The PDK used here is IHP SG13G2 with a modified .lib file: the timing, capacitance and power values were changed, while the .lef, .gds and wire RC files are unchanged. All results below are for the modified .lib, and differ from what the original PDK gives.

`config.mk`:
```
export PLATFORM = ihp-sg13g2
export DESIGN_NAME = fifo_sync
export DESIGN_NICKNAME = d
export VERILOG_FILES = /design/src/rtl/fifo_pkg.sv /design/src/rtl/fifo_mem.sv /design/src/rtl/fifo_sync.sv
export SDC_FILE = /design/constraint.sdc
export NUM_CORES = 1
export LEC_CHECK = 0
export BUFFER_PORTS_ARGS = -buffer_cell sg13g2_buf_2
export CAP_MARGIN = 20
export CORE_UTILIZATION = 62
export CTS_BUF_LIST = sg13g2_buf_8
export CTS_CLUSTER_SIZE = 8
export DETAILED_ROUTE_END_ITERATION = 7
export LIB_FILES = /design/modified/sg13g2_stdcell_typ_1p20V_25C.lib
export PLACE_DENSITY = 0.84
export SLEW_MARGIN = 20
export SYNTH_ARGS = -nofsm -noshare
export SYNTH_HDL_FRONTEND = slang
export SYNTH_SLANG_ARGS = --single-unit
```
`constraint.sdc`:
```
create_clock -name clk -period 1.19 [get_ports clk]
set_clock_uncertainty 0.15 [all_clocks]
set_input_delay 0.238 -clock clk [delete_from_list [all_inputs] [get_ports clk]]
set_output_delay 0.238 -clock clk [all_outputs]
set_load 0.05 [all_outputs]
```
`src/rtl/fifo_pkg.sv`:
```
// Shared defaults for the synchronous FIFO (fifo_sync / fifo_mem).
// The FIFO_FWFT_EN macro selects first-word fall-through reads in both users of this package.
package fifo_pkg;

    localparam int DEFAULT_WIDTH   = 8;
    localparam int DEFAULT_ADDRESS = 4;
    localparam int DEFAULT_DEPTH   = 2 ** DEFAULT_ADDRESS;

    // Occupancy spans 0..DEPTH inclusive, so it needs one bit more than an address.
    function automatic int count_width(input int address);
        return address + 1;
    endfunction

    localparam int DEFAULT_COUNT_W = count_width(DEFAULT_ADDRESS);

endpackage

```
`src/rtl/fifo_mem.sv`:
```
// Storage array for fifo_sync: one write port and one read port.
// Read port is combinational with FIFO_FWFT_EN defined, registered (reset to 0) otherwise.
module fifo_mem
    import fifo_pkg::*;
#(
    parameter int WIDTH   = DEFAULT_WIDTH,
    parameter int DEPTH   = DEFAULT_DEPTH,
    parameter int ADDRESS = DEFAULT_ADDRESS
) (
    input  logic               clk,
    input  logic               rst,
    input  logic               wr_en,
    input  logic [ADDRESS-1:0] wr_addr,
    input  logic [WIDTH-1:0]   wr_data,
    input  logic               rd_en,
    input  logic [ADDRESS-1:0] rd_addr,
    output logic [WIDTH-1:0]   rd_data
);

    // Contents are deliberately left out of reset.
    logic [WIDTH-1:0] mem_q [DEPTH];

    always_ff @(posedge clk) begin
        if (wr_en) begin
            mem_q[wr_addr] <= wr_data;
        end
    end

`ifdef FIFO_FWFT_EN
    logic unused_rd_ctrl;

    assign unused_rd_ctrl = rst ^ rd_en;
    assign rd_data        = mem_q[rd_addr];
`else
    logic [WIDTH-1:0] rd_data_q;
    logic [WIDTH-1:0] rd_data_d;

    always_comb begin
        rd_data_d = rd_data_q;
        if (rd_en) begin
            rd_data_d = mem_q[rd_addr];
        end
    end

    always_ff @(posedge clk) begin
        if (rst) begin
            rd_data_q <= '0;
        end else begin
            rd_data_q <= rd_data_d;
        end
    end

    assign rd_data = rd_data_q;
`endif

endmodule

```
`src/rtl/fifo_sync.sv`:
```
// Single-clock FIFO with wrap-bit pointers, registered count and error pulses.
// Define FIFO_FWFT_EN for first-word fall-through; default is a registered one-cycle read.
module fifo_sync
    import fifo_pkg::*;
#(
    parameter int WIDTH    = DEFAULT_WIDTH,
    parameter int DEPTH    = DEFAULT_DEPTH,
    parameter int ADDRESS  = DEFAULT_ADDRESS,
    parameter int AF_LEVEL = DEPTH - 2,
    parameter int AE_LEVEL = 2
) (
    input  logic               clk,
    input  logic               rst,
    input  logic               wr_en,
    input  logic [WIDTH-1:0]   wr_data,
    input  logic               rd_en,
    output logic [WIDTH-1:0]   rd_data,
    output logic               rd_valid,
    output logic               full,
    output logic               empty,
    output logic               almost_full,
    output logic               almost_empty,
    output logic [ADDRESS:0]   count,
    output logic               wr_er,
    output logic               rd_er
);

    localparam int CNT_W = count_width(ADDRESS);
    localparam logic [CNT_W-1:0] AF_CNT = CNT_W'(AF_LEVEL);
    localparam logic [CNT_W-1:0] AE_CNT = CNT_W'(AE_LEVEL);
    localparam logic [CNT_W-1:0] ONE    = CNT_W'(1);

    logic [CNT_W-1:0] wr_ptr_q, wr_ptr_d;
    logic [CNT_W-1:0] rd_ptr_q, rd_ptr_d;
    logic [CNT_W-1:0] count_q,  count_d;
    logic             wr_er_q,  wr_er_d;
    logic             rd_er_q,  rd_er_d;
    logic             wr_acc;
    logic             rd_acc;

    // Request semantics: wr_en/rd_en are sampled at the rising edge; a request
    // is accepted iff the FIFO is not full/empty at that edge, otherwise it is
    // dropped and flagged on wr_er/rd_er for exactly the following cycle.
    assign full  = (wr_ptr_q[ADDRESS-1:0] == rd_ptr_q[ADDRESS-1:0]) &&
                   (wr_ptr_q[ADDRESS] != rd_ptr_q[ADDRESS]);
    assign empty = (wr_ptr_q == rd_ptr_q);

    assign wr_acc = wr_en && !full;
    assign rd_acc = rd_en && !empty;

    always_comb begin
        wr_ptr_d = wr_ptr_q;
        rd_ptr_d = rd_ptr_q;
        count_d  = count_q;
        wr_er_d  = wr_en && !wr_acc;
        rd_er_d  = rd_en && !rd_acc;
        if (wr_acc) begin
            wr_ptr_d = wr_ptr_q + ONE;
        end
        if (rd_acc) begin
            rd_ptr_d = rd_ptr_q + ONE;
        end
        case ({wr_acc, rd_acc})
            2'b10:   count_d = count_q + ONE;
            2'b01:   count_d = count_q - ONE;
            default: count_d = count_q;
        endcase
    end

    always_ff @(posedge clk) begin
        if (rst) begin
            wr_ptr_q <= '0;
            rd_ptr_q <= '0;
            count_q  <= '0;
            wr_er_q  <= 1'b0;
            rd_er_q  <= 1'b0;
        end else begin
            wr_ptr_q <= wr_ptr_d;
            rd_ptr_q <= rd_ptr_d;
            count_q  <= count_d;
            wr_er_q  <= wr_er_d;
            rd_er_q  <= rd_er_d;
        end
    end

    assign count        = count_q;
    assign wr_er        = wr_er_q;
    assign rd_er        = rd_er_q;
    assign almost_full  = (count_q >= AF_CNT);
    assign almost_empty = (count_q <= AE_CNT);

    // Reset must not let a same-cycle request touch storage or the read register.
    fifo_mem #(
        .WIDTH   (WIDTH),
        .DEPTH   (DEPTH),
        .ADDRESS (ADDRESS)
    ) u_mem (
        .clk     (clk),
        .rst     (rst),
        .wr_en   (wr_acc && !rst),
        .wr_addr (wr_ptr_q[ADDRESS-1:0]),
        .wr_data (wr_data),
        .rd_en   (rd_acc && !rst),
        .rd_addr (rd_ptr_q[ADDRESS-1:0]),
        .rd_data (rd_data)
    );

`ifdef FIFO_FWFT_EN
    assign rd_valid = !empty;
`else
    logic rd_valid_q;
    logic rd_valid_d;

    assign rd_valid_d = rd_acc;

    always_ff @(posedge clk) begin
        if (rst) begin
            rd_valid_q <= 1'b0;
        end else begin
            rd_valid_q <= rd_valid_d;
        end
    end

    assign rd_valid = rd_valid_q;
`endif

endmodule

```
`ihp-sg13g2_excerpts/config.mk`:
```
# Some lines of ihp-sg13g2/config.mk
# The design's config.mk overrides what is set with ?=.
export DONT_USE_CELLS += \
sg13g2_lgcp_1 \
sg13g2_sighold \
sg13g2_slgcp_1 \
sg13g2_dfrbp_2
export IO_PLACER_V ?= Metal2
export IO_PLACER_H ?= Metal3
export MIN_ROUTING_LAYER    ?= Metal2
export MAX_ROUTING_LAYER    ?= Metal5
```
`ihp-sg13g2_excerpts/tech.lef`:
```
# Some lines of ihp-sg13g2/lef/sg13g2_tech.lef
LAYER Metal1
  TYPE ROUTING ;
  DIRECTION HORIZONTAL ;
  PITCH 0.42 ;
  WIDTH 0.16 ;
END Metal1
LAYER Metal2
  TYPE ROUTING ;
  DIRECTION VERTICAL ;
  PITCH 0.48 ;
  WIDTH 0.20 ;
END Metal2
LAYER Metal3
  TYPE ROUTING ;
  DIRECTION HORIZONTAL ;
  PITCH 0.42 ;
  WIDTH 0.20 ;
END Metal3
LAYER Metal4
  TYPE ROUTING ;
  DIRECTION VERTICAL ;
  PITCH 0.48 ;
  WIDTH 0.20 ;
END Metal4
LAYER Metal5
  TYPE ROUTING ;
  DIRECTION HORIZONTAL ;
  PITCH 0.42 ;
  WIDTH 0.20 ;
END Metal5
# Some lines of ihp-sg13g2/lef/sg13g2_stdcell.lef
SITE CoreSite
  CLASS CORE ;
  SIZE 0.48 BY 3.78 ;
END CoreSite
```
`ihp-sg13g2_excerpts/setRC.tcl`:
```
# Some lines of ihp-sg13g2/setRC.tcl
# Resistance in kohm and capacitance in pF, per um of wire. Final timing uses extracted values instead.
set_layer_rc -layer Metal2 -resistance 2.53519E-03 -capacitance 1.69121E-04
set_layer_rc -layer Metal3 -resistance 1.54329E-03 -capacitance 1.82832E-04
set_layer_rc -layer Metal4 -resistance 6.31424E-04 -capacitance 1.66454E-04
set_layer_rc -layer Metal5 -resistance 6.84051E-04 -capacitance 8.57431E-05
set_wire_rc -signal -resistance 2.07259E-03 -capacitance 1.73072E-04
set_wire_rc -clock -resistance 2.48603E-03 -capacitance 1.44812E-04
```
`ihp-sg13g2_excerpts/modified/cells.lib`:
```
/* modified .lib: these are not the original PDK's values */
/* Excerpt of the modified library that the flow read. It holds, for a selection of cell families,
   the type with the most instances after synthesis of the first run. Some cells of the worst setup
   path after layout of the first run are included. Some of that path's arcs have their delay table,
   with only the index points near the path's slews and loads. Of an arc's conditions, only those
   that set its delay on the path are kept. The other tables are samples, cut to their first index
   points. Other cells, attributes and tables are omitted. */
/* /design/modified/sg13g2_stdcell_typ_1p20V_25C.lib (modified) */
library (sg13g2_stdcell_typ_1p20V_25C) {
  delay_model : table_lookup;
  capacitive_load_unit (1,pf);
  leakage_power_unit : "1pW";
  time_unit : "1ns";
  voltage_unit : "1V";
  nom_voltage : 1.2;
  power_lut_template (POWER_7x7ds1) {
    variable_1 : input_transition_time;
    variable_2 : total_output_net_capacitance;
  }
  lu_table_template (TIMING_DELAY_7x7ds1) {
    variable_1 : input_net_transition;
    variable_2 : total_output_net_capacitance;
  }
  power_lut_template (passive_POWER_7x1ds1) {
    variable_1 : input_transition_time;
  }
  cell (sg13g2_a21oi_1) {
    area : 9.072;
    cell_leakage_power : 73.2653;
    pin (Y) {
      direction : "output";
      function : "!((A1*A2)+B1)";
      max_capacitance : 0.3;
      timing () {
        related_pin : "A1";
        timing_sense : negative_unate;
        timing_type : combinational;
        cell_rise (TIMING_DELAY_7x7ds1) {
          index_1 ("0.0186, 0.0966, 0.174");
          index_2 ("0.001, 0.0234");
          values ( \
            "0.0445647, 0.169768", \
            "0.0690154, 0.200604", \
            "0.0823998, 0.226529" \
          );
        }
      }
    }
    pin (A1) {
      direction : "input";
      capacitance : 0.002381;
      rise_capacitance : 0.00235888;
      fall_capacitance : 0.00240312;
    }
    pin (A2) {
      direction : "input";
      capacitance : 0.0024091;
      rise_capacitance : 0.0024457;
      fall_capacitance : 0.0023725;
    }
    pin (B1) {
      direction : "input";
      capacitance : 0.00227385;
      rise_capacitance : 0.00232955;
      fall_capacitance : 0.00221815;
    }
  }
  cell (sg13g2_and2_1) {
    area : 9.072;
    cell_leakage_power : 119.721;
    pin (X) {
      direction : "output";
      function : "(A*B)";
      max_capacitance : 0.3;
    }
    pin (A) {
      direction : "input";
      capacitance : 0.00216118;
      rise_capacitance : 0.00216271;
      fall_capacitance : 0.00215963;
    }
    pin (B) {
      direction : "input";
      capacitance : 0.0021557;
      rise_capacitance : 0.00220107;
      fall_capacitance : 0.00211033;
    }
  }
  cell (sg13g2_and4_2) {
    area : 16.3296;
    pin (X) {
      direction : "output";
      function : "(A*B*C*D)";
      max_capacitance : 0.6;
      timing () {
        related_pin : "D";
        timing_sense : positive_unate;
        timing_type : combinational;
        cell_rise (TIMING_DELAY_7x7ds1) {
          index_1 ("0.0186, 0.0966");
          index_2 ("0.001, 0.0468");
          values ( \
            "0.105834, 0.168173", \
            "0.123858, 0.186432" \
          );
        }
      }
    }
    pin (A) {
      direction : "input";
      capacitance : 0.00201762;
      rise_capacitance : 0.00201021;
      fall_capacitance : 0.00202504;
    }
    pin (B) {
      direction : "input";
      capacitance : 0.00211869;
      rise_capacitance : 0.00215196;
      fall_capacitance : 0.00208543;
    }
    pin (C) {
      direction : "input";
      capacitance : 0.00211683;
      rise_capacitance : 0.00215797;
      fall_capacitance : 0.00207569;
    }
    pin (D) {
      direction : "input";
      capacitance : 0.00212254;
      rise_capacitance : 0.00217167;
      fall_capacitance : 0.0020734;
    }
  }
  cell (sg13g2_buf_1) {
    area : 7.2576;
    cell_leakage_power : 72.8092;
    pin (X) {
      direction : "output";
      function : "A";
      max_capacitance : 0.3;
      timing () {
        related_pin : "A";
        timing_sense : positive_unate;
        timing_type : combinational;
        cell_rise (TIMING_DELAY_7x7ds1) {
          index_1 ("0.0186, 0.0966");
          index_2 ("0.001, 0.0234, 0.039");
          values ( \
            "0.0392637, 0.0910989, 0.125524", \
            "0.0655497, 0.11789, 0.152371" \
          );
        }
      }
    }
    pin (A) {
      direction : "input";
      capacitance : 0.00237656;
      rise_capacitance : 0.00240737;
      fall_capacitance : 0.00234575;
    }
  }
  cell (sg13g2_buf_8) {
    area : 23.5872;
    pin (X) {
      direction : "output";
      function : "A";
      max_capacitance : 2.4;
      timing () {
        related_pin : "A";
        timing_sense : positive_unate;
        timing_type : combinational;
        cell_rise (TIMING_DELAY_7x7ds1) {
          index_1 ("0.0186, 0.0966");
          index_2 ("0.001, 0.1872, 0.312");
          values ( \
            "0.0441376, 0.101682, 0.136337", \
            "0.074006, 0.132479, 0.167016" \
          );
        }
      }
    }
    pin (A) {
      direction : "input";
      capacitance : 0.00899407;
      rise_capacitance : 0.00914429;
      fall_capacitance : 0.00884386;
    }
  }
  cell (sg13g2_dfrbpq_1) {
    area : 48.9888;
    cell_leakage_power : 459.464;
    pin (Q) {
      direction : "output";
      function : "IQ";
      max_capacitance : 0.3;
    }
    pin (CLK) {
      direction : "input";
      capacitance : 0.00210496;
      rise_capacitance : 0.00225671;
      fall_capacitance : 0.00192791;
      internal_power () {
        rise_power (passive_POWER_7x1ds1) {
          index_1 ("0.0186, 0.0966");
          values ( \
            "0.013919, 0.0134322" \
          );
        }
      }
    }
    pin (D) {
      direction : "input";
      capacitance : 0.00107891;
      rise_capacitance : 0.00107124;
      fall_capacitance : 0.00108659;
    }
    pin (RESET_B) {
      direction : "input";
      capacitance : 0.00386586;
      rise_capacitance : 0.00387341;
      fall_capacitance : 0.00385957;
    }
    ff (IQ,IQN) {
      clear : "RESET_B'";
      clocked_on : "CLK";
      next_state : "D";
    }
  }
  cell (sg13g2_dfrbpq_2) {
    area : 50.8032;
    pin (Q) {
      direction : "output";
      function : "IQ";
      max_capacitance : 0.6;
      timing () {
        related_pin : "CLK";
        timing_sense : non_unate;
        timing_type : rising_edge;
        cell_rise (TIMING_DELAY_7x7ds1) {
          index_1 ("0.0186, 0.0966, 0.174");
          index_2 ("0.001, 0.0468");
          values ( \
            "0.130634, 0.186611", \
            "0.159922, 0.215892", \
            "0.179958, 0.235916" \
          );
        }
      }
    }
    pin (CLK) {
      direction : "input";
      capacitance : 0.00211209;
      rise_capacitance : 0.00226409;
      fall_capacitance : 0.00193474;
    }
    pin (D) {
      direction : "input";
      capacitance : 0.00108169;
      rise_capacitance : 0.00107413;
      fall_capacitance : 0.00108926;
    }
    pin (RESET_B) {
      direction : "input";
      capacitance : 0.00389935;
      rise_capacitance : 0.00390722;
      fall_capacitance : 0.00389279;
    }
    ff (IQ,IQN) {
      clear : "RESET_B'";
      clocked_on : "CLK";
      next_state : "D";
    }
  }
  cell (sg13g2_inv_1) {
    area : 5.4432;
    cell_leakage_power : 50.4026;
    pin (Y) {
      direction : "output";
      function : "!(A)";
      max_capacitance : 0.3;
    }
    pin (A) {
      direction : "input";
      capacitance : 0.00318287;
      rise_capacitance : 0.00324031;
      fall_capacitance : 0.00312544;
    }
  }
  cell (sg13g2_inv_2) {
    area : 7.2576;
    pin (Y) {
      direction : "output";
      function : "!(A)";
      max_capacitance : 0.6;
      timing () {
        related_pin : "A";
        timing_sense : negative_unate;
        timing_type : combinational;
        cell_rise (TIMING_DELAY_7x7ds1) {
          index_1 ("0.0186, 0.0966");
          index_2 ("0.001, 0.0468, 0.078");
          values ( \
            "0.0166301, 0.078401, 0.118621", \
            "0.0313071, 0.117846, 0.159678" \
          );
        }
      }
    }
    pin (A) {
      direction : "input";
      capacitance : 0.00629912;
      rise_capacitance : 0.0064118;
      fall_capacitance : 0.00618642;
    }
  }
  cell (sg13g2_mux2_1) {
    area : 18.144;
    cell_leakage_power : 209.388;
    pin (X) {
      direction : "output";
      function : "(!S*A0)+(S*A1)";
      max_capacitance : 0.3;
      timing () {
        related_pin : "A0";
        timing_sense : positive_unate;
        timing_type : combinational;
        cell_rise (TIMING_DELAY_7x7ds1) {
          index_1 ("0.0186, 0.0966, 0.174");
          index_2 ("0.001, 0.0234");
          values ( \
            "0.0653205, 0.123709", \
            "0.0946831, 0.153347", \
            "0.114664, 0.174066" \
          );
        }
      }
      internal_power () {
        related_pin : "S";
        rise_power (POWER_7x7ds1) {
          index_1 ("0.0186, 0.0966, 0.174");
          index_2 ("0.001, 0.0234");
          values ( \
            "0.0136152, 0.0141861", \
            "0.0134781, 0.0140201", \
            "0.0134313, 0.0138671" \
          );
        }
      }
    }
    pin (A0) {
      direction : "input";
      capacitance : 0.00264152;
      rise_capacitance : 0.00268186;
      fall_capacitance : 0.00260118;
    }
    pin (A1) {
      direction : "input";
      capacitance : 0.00274038;
      rise_capacitance : 0.00278056;
      fall_capacitance : 0.0027002;
    }
    pin (S) {
      direction : "input";
      capacitance : 0.00479779;
      rise_capacitance : 0.00484176;
      fall_capacitance : 0.00475383;
    }
  }
  cell (sg13g2_nand2_2) {
    area : 10.8864;
    pin (Y) {
      direction : "output";
      function : "!(A*B)";
      max_capacitance : 0.6;
      timing () {
        related_pin : "A";
        timing_sense : negative_unate;
        timing_type : combinational;
        cell_fall (TIMING_DELAY_7x7ds1) {
          index_1 ("0.0186, 0.0966");
          index_2 ("0.001, 0.0468");
          values ( \
            "0.026371, 0.122063", \
            "0.046231, 0.161391" \
          );
        }
      }
    }
    pin (A) {
      direction : "input";
      capacitance : 0.00441738;
      rise_capacitance : 0.00449053;
      fall_capacitance : 0.00434423;
    }
    pin (B) {
      direction : "input";
      capacitance : 0.00451337;
      rise_capacitance : 0.00470232;
      fall_capacitance : 0.00432442;
    }
  }
  cell (sg13g2_nand3_1) {
    area : 9.072;
    cell_leakage_power : 64.5168;
    pin (Y) {
      direction : "output";
      function : "!(A*B*C)";
      max_capacitance : 0.3;
    }
    pin (A) {
      direction : "input";
      capacitance : 0.00227502;
      rise_capacitance : 0.00230343;
      fall_capacitance : 0.0022466;
    }
    pin (B) {
      direction : "input";
      capacitance : 0.0023775;
      rise_capacitance : 0.00246078;
      fall_capacitance : 0.00229422;
    }
    pin (C) {
      direction : "input";
      capacitance : 0.00235354;
      rise_capacitance : 0.0024492;
      fall_capacitance : 0.00225789;
    }
  }
  cell (sg13g2_nor2_1) {
    area : 7.2576;
    cell_leakage_power : 68.8265;
    pin (Y) {
      direction : "output";
      function : "!(A+B)";
      max_capacitance : 0.3;
      timing () {
        related_pin : "A";
        timing_sense : negative_unate;
        timing_type : combinational;
        cell_rise (TIMING_DELAY_7x7ds1) {
          index_1 ("0.0186, 0.0966");
          index_2 ("0.001, 0.0234");
          values ( \
            "0.0364947, 0.150438", \
            "0.0570812, 0.177515" \
          );
        }
      }
      internal_power () {
        related_pin : "B";
        rise_power (POWER_7x7ds1) {
          index_1 ("0.0186, 0.0966");
          index_2 ("0.001, 0.0234, 0.039");
          values ( \
            "0.00397201, 0.00471493, 0.00471939", \
            "0.00382367, 0.00426453, 0.00432769" \
          );
        }
      }
    }
    pin (A) {
      direction : "input";
      capacitance : 0.00294946;
      rise_capacitance : 0.00292181;
      fall_capacitance : 0.0029771;
    }
    pin (B) {
      direction : "input";
      capacitance : 0.00283149;
      rise_capacitance : 0.00290299;
      fall_capacitance : 0.00275998;
    }
  }
  cell (sg13g2_o21ai_1) {
    area : 9.072;
    cell_leakage_power : 117.775;
    pin (Y) {
      direction : "output";
      function : "!((A1+A2)*B1)";
      max_capacitance : 0.3;
      timing () {
        related_pin : "A1";
        timing_sense : negative_unate;
        timing_type : combinational;
        cell_rise (TIMING_DELAY_7x7ds1) {
          index_1 ("0.0186, 0.0966, 0.174");
          index_2 ("0.001, 0.0234, 0.039");
          values ( \
            "0.0427786, 0.143121, 0.21183", \
            "0.0610229, 0.16386, 0.23275", \
            "0.0728858, 0.18161, 0.250751" \
          );
        }
      }
    }
    pin (A1) {
      direction : "input";
      capacitance : 0.00357384;
      rise_capacitance : 0.00367203;
      fall_capacitance : 0.00347566;
    }
    pin (A2) {
      direction : "input";
      capacitance : 0.00354104;
      rise_capacitance : 0.00373919;
      fall_capacitance : 0.00334288;
    }
    pin (B1) {
      direction : "input";
      capacitance : 0.00340221;
      rise_capacitance : 0.0034976;
      fall_capacitance : 0.00330682;
    }
  }
  cell (sg13g2_or3_1) {
    area : 12.7008;
    cell_leakage_power : 60.9615;
    pin (X) {
      direction : "output";
      function : "(A+B+C)";
      max_capacitance : 0.3;
      timing () {
        related_pin : "A";
        timing_sense : positive_unate;
        timing_type : combinational;
        cell_rise (TIMING_DELAY_7x7ds1) {
          index_1 ("0.0186, 0.0966, 0.174");
          index_2 ("0.001, 0.0234, 0.039");
          values ( \
            "0.0535818, 0.109724, 0.146003", \
            "0.0875169, 0.143986, 0.180232", \
            "0.110588, 0.167964, 0.204178" \
          );
        }
      }
    }
    pin (A) {
      direction : "input";
      capacitance : 0.00223104;
      rise_capacitance : 0.00224014;
      fall_capacitance : 0.00222195;
    }
    pin (B) {
      direction : "input";
      capacitance : 0.00217376;
      rise_capacitance : 0.00220537;
      fall_capacitance : 0.00214216;
    }
    pin (C) {
      direction : "input";
      capacitance : 0.00206665;
      rise_capacitance : 0.00214948;
      fall_capacitance : 0.00198383;
    }
  }
  cell (sg13g2_tiehi) {
    area : 7.2576;
    cell_leakage_power : 29.6137;
    pin (L_HI) {
      direction : "output";
      function : "1";
    }
  }
  cell (sg13g2_xnor2_1) {
    area : 14.5152;
    cell_leakage_power : 118.808;
    pin (Y) {
      direction : "output";
      function : "!(A^B)";
      max_capacitance : 0.3;
      timing () {
        related_pin : "A";
        timing_sense : positive_unate;
        timing_type : combinational;
        when : "B";
        cell_rise (TIMING_DELAY_7x7ds1) {
          index_1 ("0.0186, 0.0966, 0.174");
          index_2 ("0.001, 0.0234, 0.039");
          values ( \
            "0.0495889, 0.095814, 0.12523", \
            "0.0706588, 0.117554, 0.147115", \
            "0.0850714, 0.132722, 0.162397" \
          );
        }
      }
    }
    pin (A) {
      direction : "input";
      capacitance : 0.00545314;
      rise_capacitance : 0.00548533;
      fall_capacitance : 0.00542094;
    }
    pin (B) {
      direction : "input";
      capacitance : 0.00493566;
      rise_capacitance : 0.00495632;
      fall_capacitance : 0.004915;
    }
  }
}
```
# results with the modified .lib
# After elaboration in Yosys (flattened, before gate mapping)

Memories as Yosys holds them, arrays and structs flattened. A register that Yosys moved wholly into a read port is not among the register bits.
Index checks and enable logic that the tools add are counted.

Register bits after elaboration: 18
Bits in writable memories: 128
Logic and storage cells: 34
Memories kept: 1

$add $sub $neg: 4
Magnitude comparators: 2
Eq/ne operators: 5
Mux-type cells: 3
Reduce and logical (&&, ||, !) cells: 13

Memories:

| name        | words | width | read ports | clocked after Yosys merged registers in | write ports | RTL line       | text |
|---|---|---|---|---|---|---|---|
| u_mem.mem_q | 16    | 8     | 1          | 1                                       | 1           | fifo_mem.sv:21 | `logic [WIDTH-1:0] mem_q [DEPTH];` |

Operators with widths:

| kind                                                                                | number |
|---|---|
| 5-bit by 1-bit adder with 5-bit output, second input constant                       | 3 |
| 5-bit case mux with 2 select lines                                                  | 1 |
| 1-bit logical AND                                                                   | 7 |
| 5-bit equality test                                                                 | 1 |
| 5-bit by 4-bit greater-or-equal comparator with 1-bit output, second input constant | 1 |
| 5-bit by 2-bit <= comparator with 1-bit output, second input constant               | 1 |
| 1-bit zero test                                                                     | 5 |
| 5-bit by 1-bit subtractor with 5-bit output, second input constant                  | 1 |
| 4-bit equality test                                                                 | 1 |
| 2-bit by 1-bit equality test with 1-bit output, second input constant               | 1 |
| 2-bit equality test, second input constant                                          | 1 |
| 1-bit 2-to-1 mux                                                                    | 2 |
| 2-bit nonzero test                                                                  | 1 |
| 1-bit inequality test                                                               | 1 |

# Depth between registers and ports, before layout

Gate-level depths: netlist of the first run.

Word-level depth: 7
Mapped depth: 8

# Hierarchy

From an unflattened synthesis of the first run, not the netlist that was laid out.

Cells, all modules: 582
Area total of the unflattened synthesis: 13,979.8 um^2

By module, submodules not included:

| module    | times used | cells each | area each (um^2) | sequential area each (um^2) |
|---|---|---|---|---|
| fifo_mem  | 1          | 451        | 11,953.2         | 6,662.5 |
| fifo_sync | 1          | 131        | 2,026.6          | 881.8 |

# Least setup slack after synthesis of the first run

Ideal clock, no wire load.

Kind: register -> output
From: register count_q[0] (netlist: count[0])
To: output almost_empty
Arrival time: 0.956 ns
Path slack: -0.154 ns
Cell stages (with the launch flop): 4
Path buffers: 1
Cell sequence: dfrbpq_1 buf_1 and2_1 nor4_1

Longest elaborated chain between the ends: 1

RTL lines:

| what                                           | RTL line        | text |
|---|---|---|
| from (decl)                                    | fifo_sync.sv:35 | `logic [CNT_W-1:0] count_q, count_d;` |
| from (signal assigned)                         | fifo_sync.sv:80 | `count_q <= count_d;` |
| 5-bit by 2-bit <= comparator with 1-bit output | fifo_sync.sv:90 | `assign almost_empty = (count_q <= AE_CNT);` |
| to (decl)                                      | fifo_sync.sv:22 | `output logic almost_empty,` |

Every way passes these cells.

# Final worst setup path of the first run

From: register wr_ptr_q[0]
To: output empty

Longest elaborated chain between the ends: 1

RTL lines:

| what                   | RTL line        | text |
|---|---|---|
| from (decl)            | fifo_sync.sv:33 | `logic [CNT_W-1:0] wr_ptr_q, wr_ptr_d;` |
| from (signal assigned) | fifo_sync.sv:78 | `wr_ptr_q <= wr_ptr_d;` |
| 5-bit equality test    | fifo_sync.sv:46 | `assign empty = (wr_ptr_q == rd_ptr_q);` |
| to (decl)              | fifo_sync.sv:20 | `output logic empty,` |

Every way passes these cells.

# Use of the excerpt's cells after synthesis of the first run

Cells by type:

| library cell                  | number | total area (um^2) |
|---|---|---|
| dfrbpq_1                      | 154    | 7,544.3 |
| mux2_1                        | 134    | 2,431.3 |
| nor2_1                        | 32     | 232.2 |
| buf_1                         | 30     | 217.7 |
| a21oi_1                       | 16     | 145.2 |
| nand3_1                       | 11     | 99.8 |
| o21ai_1                       | 11     | 99.8 |
| inv_1                         | 10     | 54.4 |
| xnor2_1                       | 9      | 130.6 |
| and2_1                        | 4      | 36.3 |
| buf_8                         | 3      | 70.8 |
| or3_1                         | 3      | 38.1 |
| inv_2                         | 1      | 7.3 |
| tiehi                         | 1      | 7.3 |
| types not in the excerpt (19) | 139    | 2,552.8 |
| all cells                     | 558    | 13,667.8 |

# Worst setup path after layout of the first run, arc by arc

Loads are pin plus wire capacitance. Wire resistance can move a delay away from a plain table lookup.

Kind: register -> output
Clock arrival at the launching flip-flop: 0.2388 ns

Arc by arc:

| library cell | timing arc | transitions  | wire delay to the input (ns) | input slew (ns) | fanout | output load (pF) | arc delay (ns) | output arrival (ns) |
|---|---|---|---|---|---|---|---|---|
| dfrbpq_2     | CLK -> Q   | rise -> rise | 0.0000                       | 0.0190          | 2      | 0.0192           | 0.1529         | 0.3917 |
| xnor2_1      | A -> Y     | rise -> rise | 0.0003                       | 0.0401          | 2      | 0.0072           | 0.0681         | 0.4601 |
| buf_1        | A -> X     | rise -> rise | 0.0001                       | 0.0592          | 1      | 0.0045           | 0.0610         | 0.5212 |
| and4_2       | D -> X     | rise -> rise | 0.0000                       | 0.0231          | 2      | 0.0142           | 0.1248         | 0.6461 |
| nand2_2      | A -> Y     | rise -> fall | 0.0002                       | 0.0389          | 3      | 0.0200           | 0.0732         | 0.7195 |
| inv_2        | A -> Y     | fall -> rise | 0.0002                       | 0.0680          | 1      | 0.0105           | 0.0420         | 0.7616 |
| buf_8        | A -> X     | rise -> rise | 0.0001                       | 0.0337          | 1      | 0.0536           | 0.0658         | 0.8275 |

Arrival time: 0.8284 ns
Data required time: 0.8020 ns
Path slack: -0.0264 ns

# results with the modified .lib
==> results of run 1 <==
==> metrics by stage <==
| stage | instance area, um2 | TNS (ns) | setup WS [ns] |
|---|---|---|---|
| after floorplan | 14800 | 0 | 0.0266 |
| final | 17100 | -0.169 | -0.0264 |
| after global routing | 17100 | -5.94 | -0.107 |
| after global placement | 15400 | -0.176 | -0.0249 |
| after detailed placement | 15400 | -0.978 | -0.0419 |
| after CTS | 16700 | -0.0137 | -0.0137 |
==> placed cells by master (no fill, tap or decap), types with 2 or more instances in the layout <==
cell / Yosys / routed
buf_2: 12 / 44
inv_1: 10 / 13
mux2_1: 134 / 134
a21oi_2: 1 / 5
mux4_1: 39 / 39
o21ai_1: 11 / 11
xnor2_1: 9 / 9
nor3_1: 15 / 10
or2_1: 3 / 2
nor3_2: 0 / 5
nor4_2: 0 / 5
nor2_2: 2 / 9
inv_2: 1 / 3
a21oi_1: 16 / 12
buf_1: 30 / 62
tiehi: 1 / 154
nand2_2: 0 / 2
a21o_1: 2 / 2
nor2b_1: 7 / 7
and3_1: 3 / 3
buf_4: 16 / 11
buf_8: 3 / 74
or3_1: 3 / 3
dfrbpq_1: 154 / 146
and2_1: 4 / 4
nor2_1: 32 / 25
nand2_1: 10 / 8
and4_1: 3 / 2
dfrbpq_2: 0 / 8
nand3_1: 11 / 11
nand4_1: 9 / 9
nand2b_1: 7 / 6
a221oi_1: 2 / 2
==> critical path, cell delays in order, from the launching register on <==
cell,delay (ns)
dfrbpq_2,0.15
xnor2_1,0.07
buf_1,0.06
and4_2,0.12
nand2_2,0.07
inv_2,0.04
buf_8,0.07
==> state kept, by name, indices dropped and copies added, names as in the netlist <==
| signal | count |
|---|---|
| wr_er | 1 |
| rd_ptr_q | 5 |
| rd_er | 1 |
| u_mem.rd_data | 8 |
| count | 5 |
| rd_valid | 1 |
| wr_ptr_q | 5 |
| u_mem.mem_q | 128 |
==> final timing paths <==
kind	start	endpoint	depth (start not counted)
max	wr_ptr_q[0]$_SDFFE_PP0P_	empty	6
min	wr_data[2]	u_mem.mem_q[0][2]$_DFFE_PP_	2
max reg2reg	rd_ptr_q[2]$_SDFFE_PP0P_	u_mem.mem_q[5][0]$_DFFE_PP_	10
min reg2reg	u_mem.rd_data[4]$_SDFFE_PP0P_	u_mem.rd_data[4]$_SDFFE_PP0P_	2
==> metal layers <==
layer / up-vias / share of wire / routed length, um
Metal1: 2600 / - / -
Metal2: 2461 / 0.54 / 14000
Metal3: 177 / 0.42 / 10600
Metal4: 7 / 0.039 / 1000
Metal5: - / 0.00082 / 21
==> cells in the mapped netlist (all sizes together) <==
library cell,n
or2,3
nor4,5
nor2b,7
nand2,10
a22oi,1
mux2,134
buf,61
nor2,34
nor3,15
a21oi,17
dfrbpq,154
and3,3
mux4,39
a221oi,2
o21ai,11
and4,3
nand4,9
tiehi,1
nand2b,7
or3,3
inv,11
xnor2,9
a21o,2
and2,4
nand3,11
xor2,1
nand3b,1
==> power groups by stage <==
stage | clock network (mW) | logic [mW] | registers, mW
6_report | 7.04 | 2.80 | 9.92
5_1_grt | 7.30 | 2.94 | 9.96
4_1_cts | 7.04 | 2.55 | 9.91
3_5_place_dp | 0 | 2.47 | 9.95
3_3_place_gp | 0 | 2.42 | 9.93
2_1_floorplan | 0 | 1.72 | 10.0
==> final cells by class <==
class                   count  area, um2
flip-flops and latches    154       7560
repair buffers            143       1610
inverters                  11       70.8
clock buffers              49       1160
clock inverters             6       32.7
multi-input cells         331       5580
tie cells                 154       1120
fillers                   694       4110
==> repair_timing <==
action                                 4_1_cts  5_1_grt
hold buffers                                 0        1
resized for setup                           13       59
pin swaps                                    5       23
setup endpoints to repair                    5      132
endpoints found under the hold margin        0        1
setup buffers                                5       14
==> cell families after synthesis <==
family          after synthesis  share of synthesized area
mux                         173                      0.287
flops                       154                      0.552
simple gates                115                     0.0759
buf+inv                      72                     0.0506
compound gates               33                     0.0238
xor+xnor                     10                     0.0106
other cells                   1                   0.000531
==> impl_metrics.ini, run 1 <==
[clock_network]
htreeDepth = 5
cts_tree = built
numCtsBuffers = 49
clk_latency_ns = 0.24
clk_pin_slew_ns = 0.02
cts_root_buf = buf_8
cts_sinks = 154
clock_path_buffers = 3

[pwr]
power_density_nw_per_um2 = 1150
p_clk_frac = 0.356
p_switching_mw = 2.77
p_int_mw = 17.0
power_leakage_nw = 266
finalPower_mw = 19.8
vdd_drop_max_v = 0.00624
p_comb_frac = 0.142
swShare = 0.140
power_frac_seq = 0.502

[critical_path]
end_kind = primary output
path_max_fanout = 3
critPathKind = flop to primary output
worst_ep_required_time_ns = 0.80
rrSetupSlack_ns = -0.02
arrival_ns = 0.83
start_kind = flop

[yosys]
ys_seq_area_frac = 0.552
syn-cell-area_um2 = 13700
synth.distinct_cells = 33
yosysTopAreaCell = dfrbpq_1
synth_cells = 558
ys_seq_elements = 154
avgSynthCellArea_um2 = 24.5
yosys_warnings = 1
synth_top_area_frac = 0.552
synth_area_leaders = dfrbpq_1 (55%), mux2_1 (18%), mux4_1 (11%)

[global_routing]
overflow = 0
busiest_layer = Metal2
grt_util_metal3 = 0.156
antenna_found_initial = 0
use_metal2 = 0.266
grt_util_metal4 = 0.00306
grt_max_degree = 17
grt_pass1_vias = 5454
grt_pass1_wl_um = 39200
grtUsageTotal = 0.103

[layout]
drive_above_1_share = 0.200
diodes = 0
final_util = 0.807
fin_nets = 856
synthToLayoutAreaGrowth_pct = 25.3
stdcell_count = 848

[sta]
slew_headroom = 0.930
drv_fanout = 1
worst_slack_ns = -0.0264
hold_ws_ns = 0.0212
period_share = 1.02
period_needed_ns = 1.22
clock.fmax_mhz = 822
final-hold-violation-count = 0
finalSetupViolations = 20
worstMarginPinSlew_ns = 0.176
rsz0062_at_grt = true
slew_violations = 0

[routing]
routed_wl_um = 25600
drc = 0
drtIter0Drc = 470
via_per_inst = 6.19
dr_total_vias = 5245
ant_nets = 0
dr.pass1.iters = 5
avgRoutedWirePerCell_um = 30.2

[place]
detailed_place_hpwl_um = 17300
io_buffer_count = 31
place_inst = 773
globalplace.congestion = 0.454

[floorplanning]
io_pins = 32
rows = 38
dieArea_um2 = 33700
dieWidth_um = 183
initial_core_util = 0.644
floorplan.die.height_um = 183
core_um2 = 21200
nWellTaps = 0

[status]
status = complete, but fails checks
violations = max-fanout violations, negative setup slack

[hold_path]
hold_path_class = input port to flop

[job]
cap_violations = 0
Power figures use the tool's default switching activity.
==> run 2, diff against run 1 <==
==> constraint.sdc (replaced) <==
create_clock -name clk -period 1.25 [get_ports clk]
set_clock_uncertainty 0.15 [all_clocks]
set_input_delay 0.1875 -clock clk [delete_from_list [all_inputs] [get_ports clk]]
set_output_delay 0.1875 -clock clk [all_outputs]
set_load 0.05 [all_outputs]
# results with the modified .lib
==> run 2 against run 1 <==
  * The flow finishes with violations (max-fanout violations)
  * Critical path depth grew 2
  * Core utilization decreased by 2.1 points
  * Hold slack improved by 0.062 ns
  * Via count is 1.2% lower
  * Setup slack gained 0.041 ns
  * Combinational power down 10%
  * Register-to-register slack improved by 0.03 ns
  * Count of clock-buffer cells in the layout did not move
  * Die area is the same
  * Largest cell class unchanged
==> impl_metrics.ini, run 2 (synthesis gave the netlist of run 1 again) <==
[layout]
layout_commonest_cell = tiehi
fin_area_um2 = 16700
drive_above_1_share = 0.157
diodes = 0
largest-register = u_mem.mem_q
stdcell_count = 837
fin_nets = 845
largest_reg_flops = 128
mostFrequentLayoutCells = tiehi (154), dfrbpq_1 (151), mux2_1 (134)
synthToLayoutAreaGrowth_pct = 22.1
fill_cells = 728

[floorplanning]
dieArea_um2 = 33700
dieWidth_um = 183
floorplan.die.height_um = 183
nWellTaps = 0
core_um2 = 21200
io_pins = 32
initial_core_util = 0.644
rows = 38

[sta]
final-hold-violation-count = 0
slew_violations = 0
drv_fanout = 1
clock.fmax_mhz = 809
setup-tns-final_ns = 0
hold_ws_ns = 0.0835
worstMarginPinSlew_ns = 0.287
slew_headroom = 0.886
rsz0062_at_grt = true
period_share = 0.989
finalSetupViolations = 0
period_needed_ns = 1.24

[routing]
dr.pass1.iters = 4
dr_total_vias = 5180
routed_wl_um = 25000
drc = 0
avgRoutedWirePerCell_um = 29.9
via_per_inst = 6.19
drtIter0Drc = 331
ant_nets = 0

[global_routing]
grtUsageTotal = 0.103
overflow = 0
grt_max_degree = 17
antenna_found_initial = 0
grt_pass1_wl_um = 39100
grt_pass1_vias = 5365

[pwr]
power_leakage_nw = 272
vdd_drop_max_v = 0.00945
finalPower_mw = 18.6
power_density_nw_per_um2 = 1120

[critical_path]
start_kind = flop
arrival_ns = 1.22
path_max_fanout = 5
end_kind = flop
critPathKind = flop to flop
path_cells = xnor2_1 > and4_2 > buf_1 > a21oi_2 > nand4_1 > buf_1 > buf_1 > mux2_1
slowest_delay_ns = 0.17
worst_ep_required_time_ns = 1.24
slowest_stage = dfrbpq_2
cpMostUsedCell = buf_1

[place]
postPlaceCellArea_um2 = 15200
place_inst = 766
globalplace.congestion = 0.464
detailed_place_hpwl_um = 17600
io_buffer_count = 31

[clock_network]
clock_path_buffers = 3
numCtsBuffers = 49
cts_sinks = 154
htreeDepth = 5
cts_tree = built
cts_root_buf = buf_8
clk_latency_ns = 0.23
clk_pin_slew_ns = 0.02

[status]
status = complete, but fails checks
violations = max-fanout violations

[job]
cap_violations = 0

[hold_path]
hold_path_class = input port to flop
[run 2: metal layers]
layer | GRT usage | wire length (um) | part of all wire
Metal5 | 0 | 2 | 0.000080
Metal4 | 0.00533 | 1060 | 0.042
Metal3 | 0.151 | 10500 | 0.42
Metal2 | 0.268 | 13500 | 0.54
[run 2: per-stage QoR]
stage / util / setup slack [ns]
floorplan: - / 0.0866
global placement: 0.714 / 0.0180
detailed placement: 0.714 / -0.00505
CTS: 0.778 / 0.00746
global route: 0.786 / -0.0317
finish: 0.786 / 0.0141
[run 2: final timing paths]
path                                 startpoint                             to  slack [ns]  cells past startpoint
setup / recovery       rd_ptr_q[1]$_SDFFE_PP0P_   u_mem.mem_q[13][6]$_DFFE_PP_        0.01                      8
hold / removal                       wr_data[6]    u_mem.mem_q[6][6]$_DFFE_PP_        0.08                      3
setup reg to reg       rd_ptr_q[1]$_SDFFE_PP0P_   u_mem.mem_q[13][6]$_DFFE_PP_        0.01                      8
hold reg to reg   u_mem.rd_data[3]$_SDFFE_PP0P_  u_mem.rd_data[3]$_SDFFE_PP0P_        0.09                      2
[run 2: cell type report]
class                           count  area, um2  share of cell area
Multi-Input combinational cell    331       5470               0.328
Inverter                           11       63.5             0.00380
Clock inverter                      6       32.7             0.00196
Sequential cell                   154       7550               0.452
Clock buffer                       49       1160              0.0692
Tie cell                          154       1120              0.0670
Timing Repair Buffer              132       1300              0.0779
[run 2: what timing repair did]
item | in CTS | in global routing
resized for setup | 7 | 24
endpoints found under the hold margin | 14 | 0
gates cloned | 0 | 0
pin swaps | 2 | 8
setup buffers | 2 | 9
hold buffers | 7 | 0
endpoints found under the setup margin | 3 | 94
[run 2: worst max-delay path: cells and delay by family (launching register included)]
family	cells	cell delay [ns]
simple gates	2	0.22
xor+xnor	1	0.08
compound gates	1	0.08
buf+inv	3	0.29
mux	1	0.16
flops	1	0.17
[run 2: where the power goes]
| group | total (mW) | internal [mW] | switching [mW] |
|---|---|---|---|
| sequential | 9.44 | 9.24 | 0.202 |
| clock | 6.69 | 5.24 | 1.45 |
| combinational | 2.51 | 1.58 | 0.927 |
| total | 18.6 | 16.1 | 2.58 |
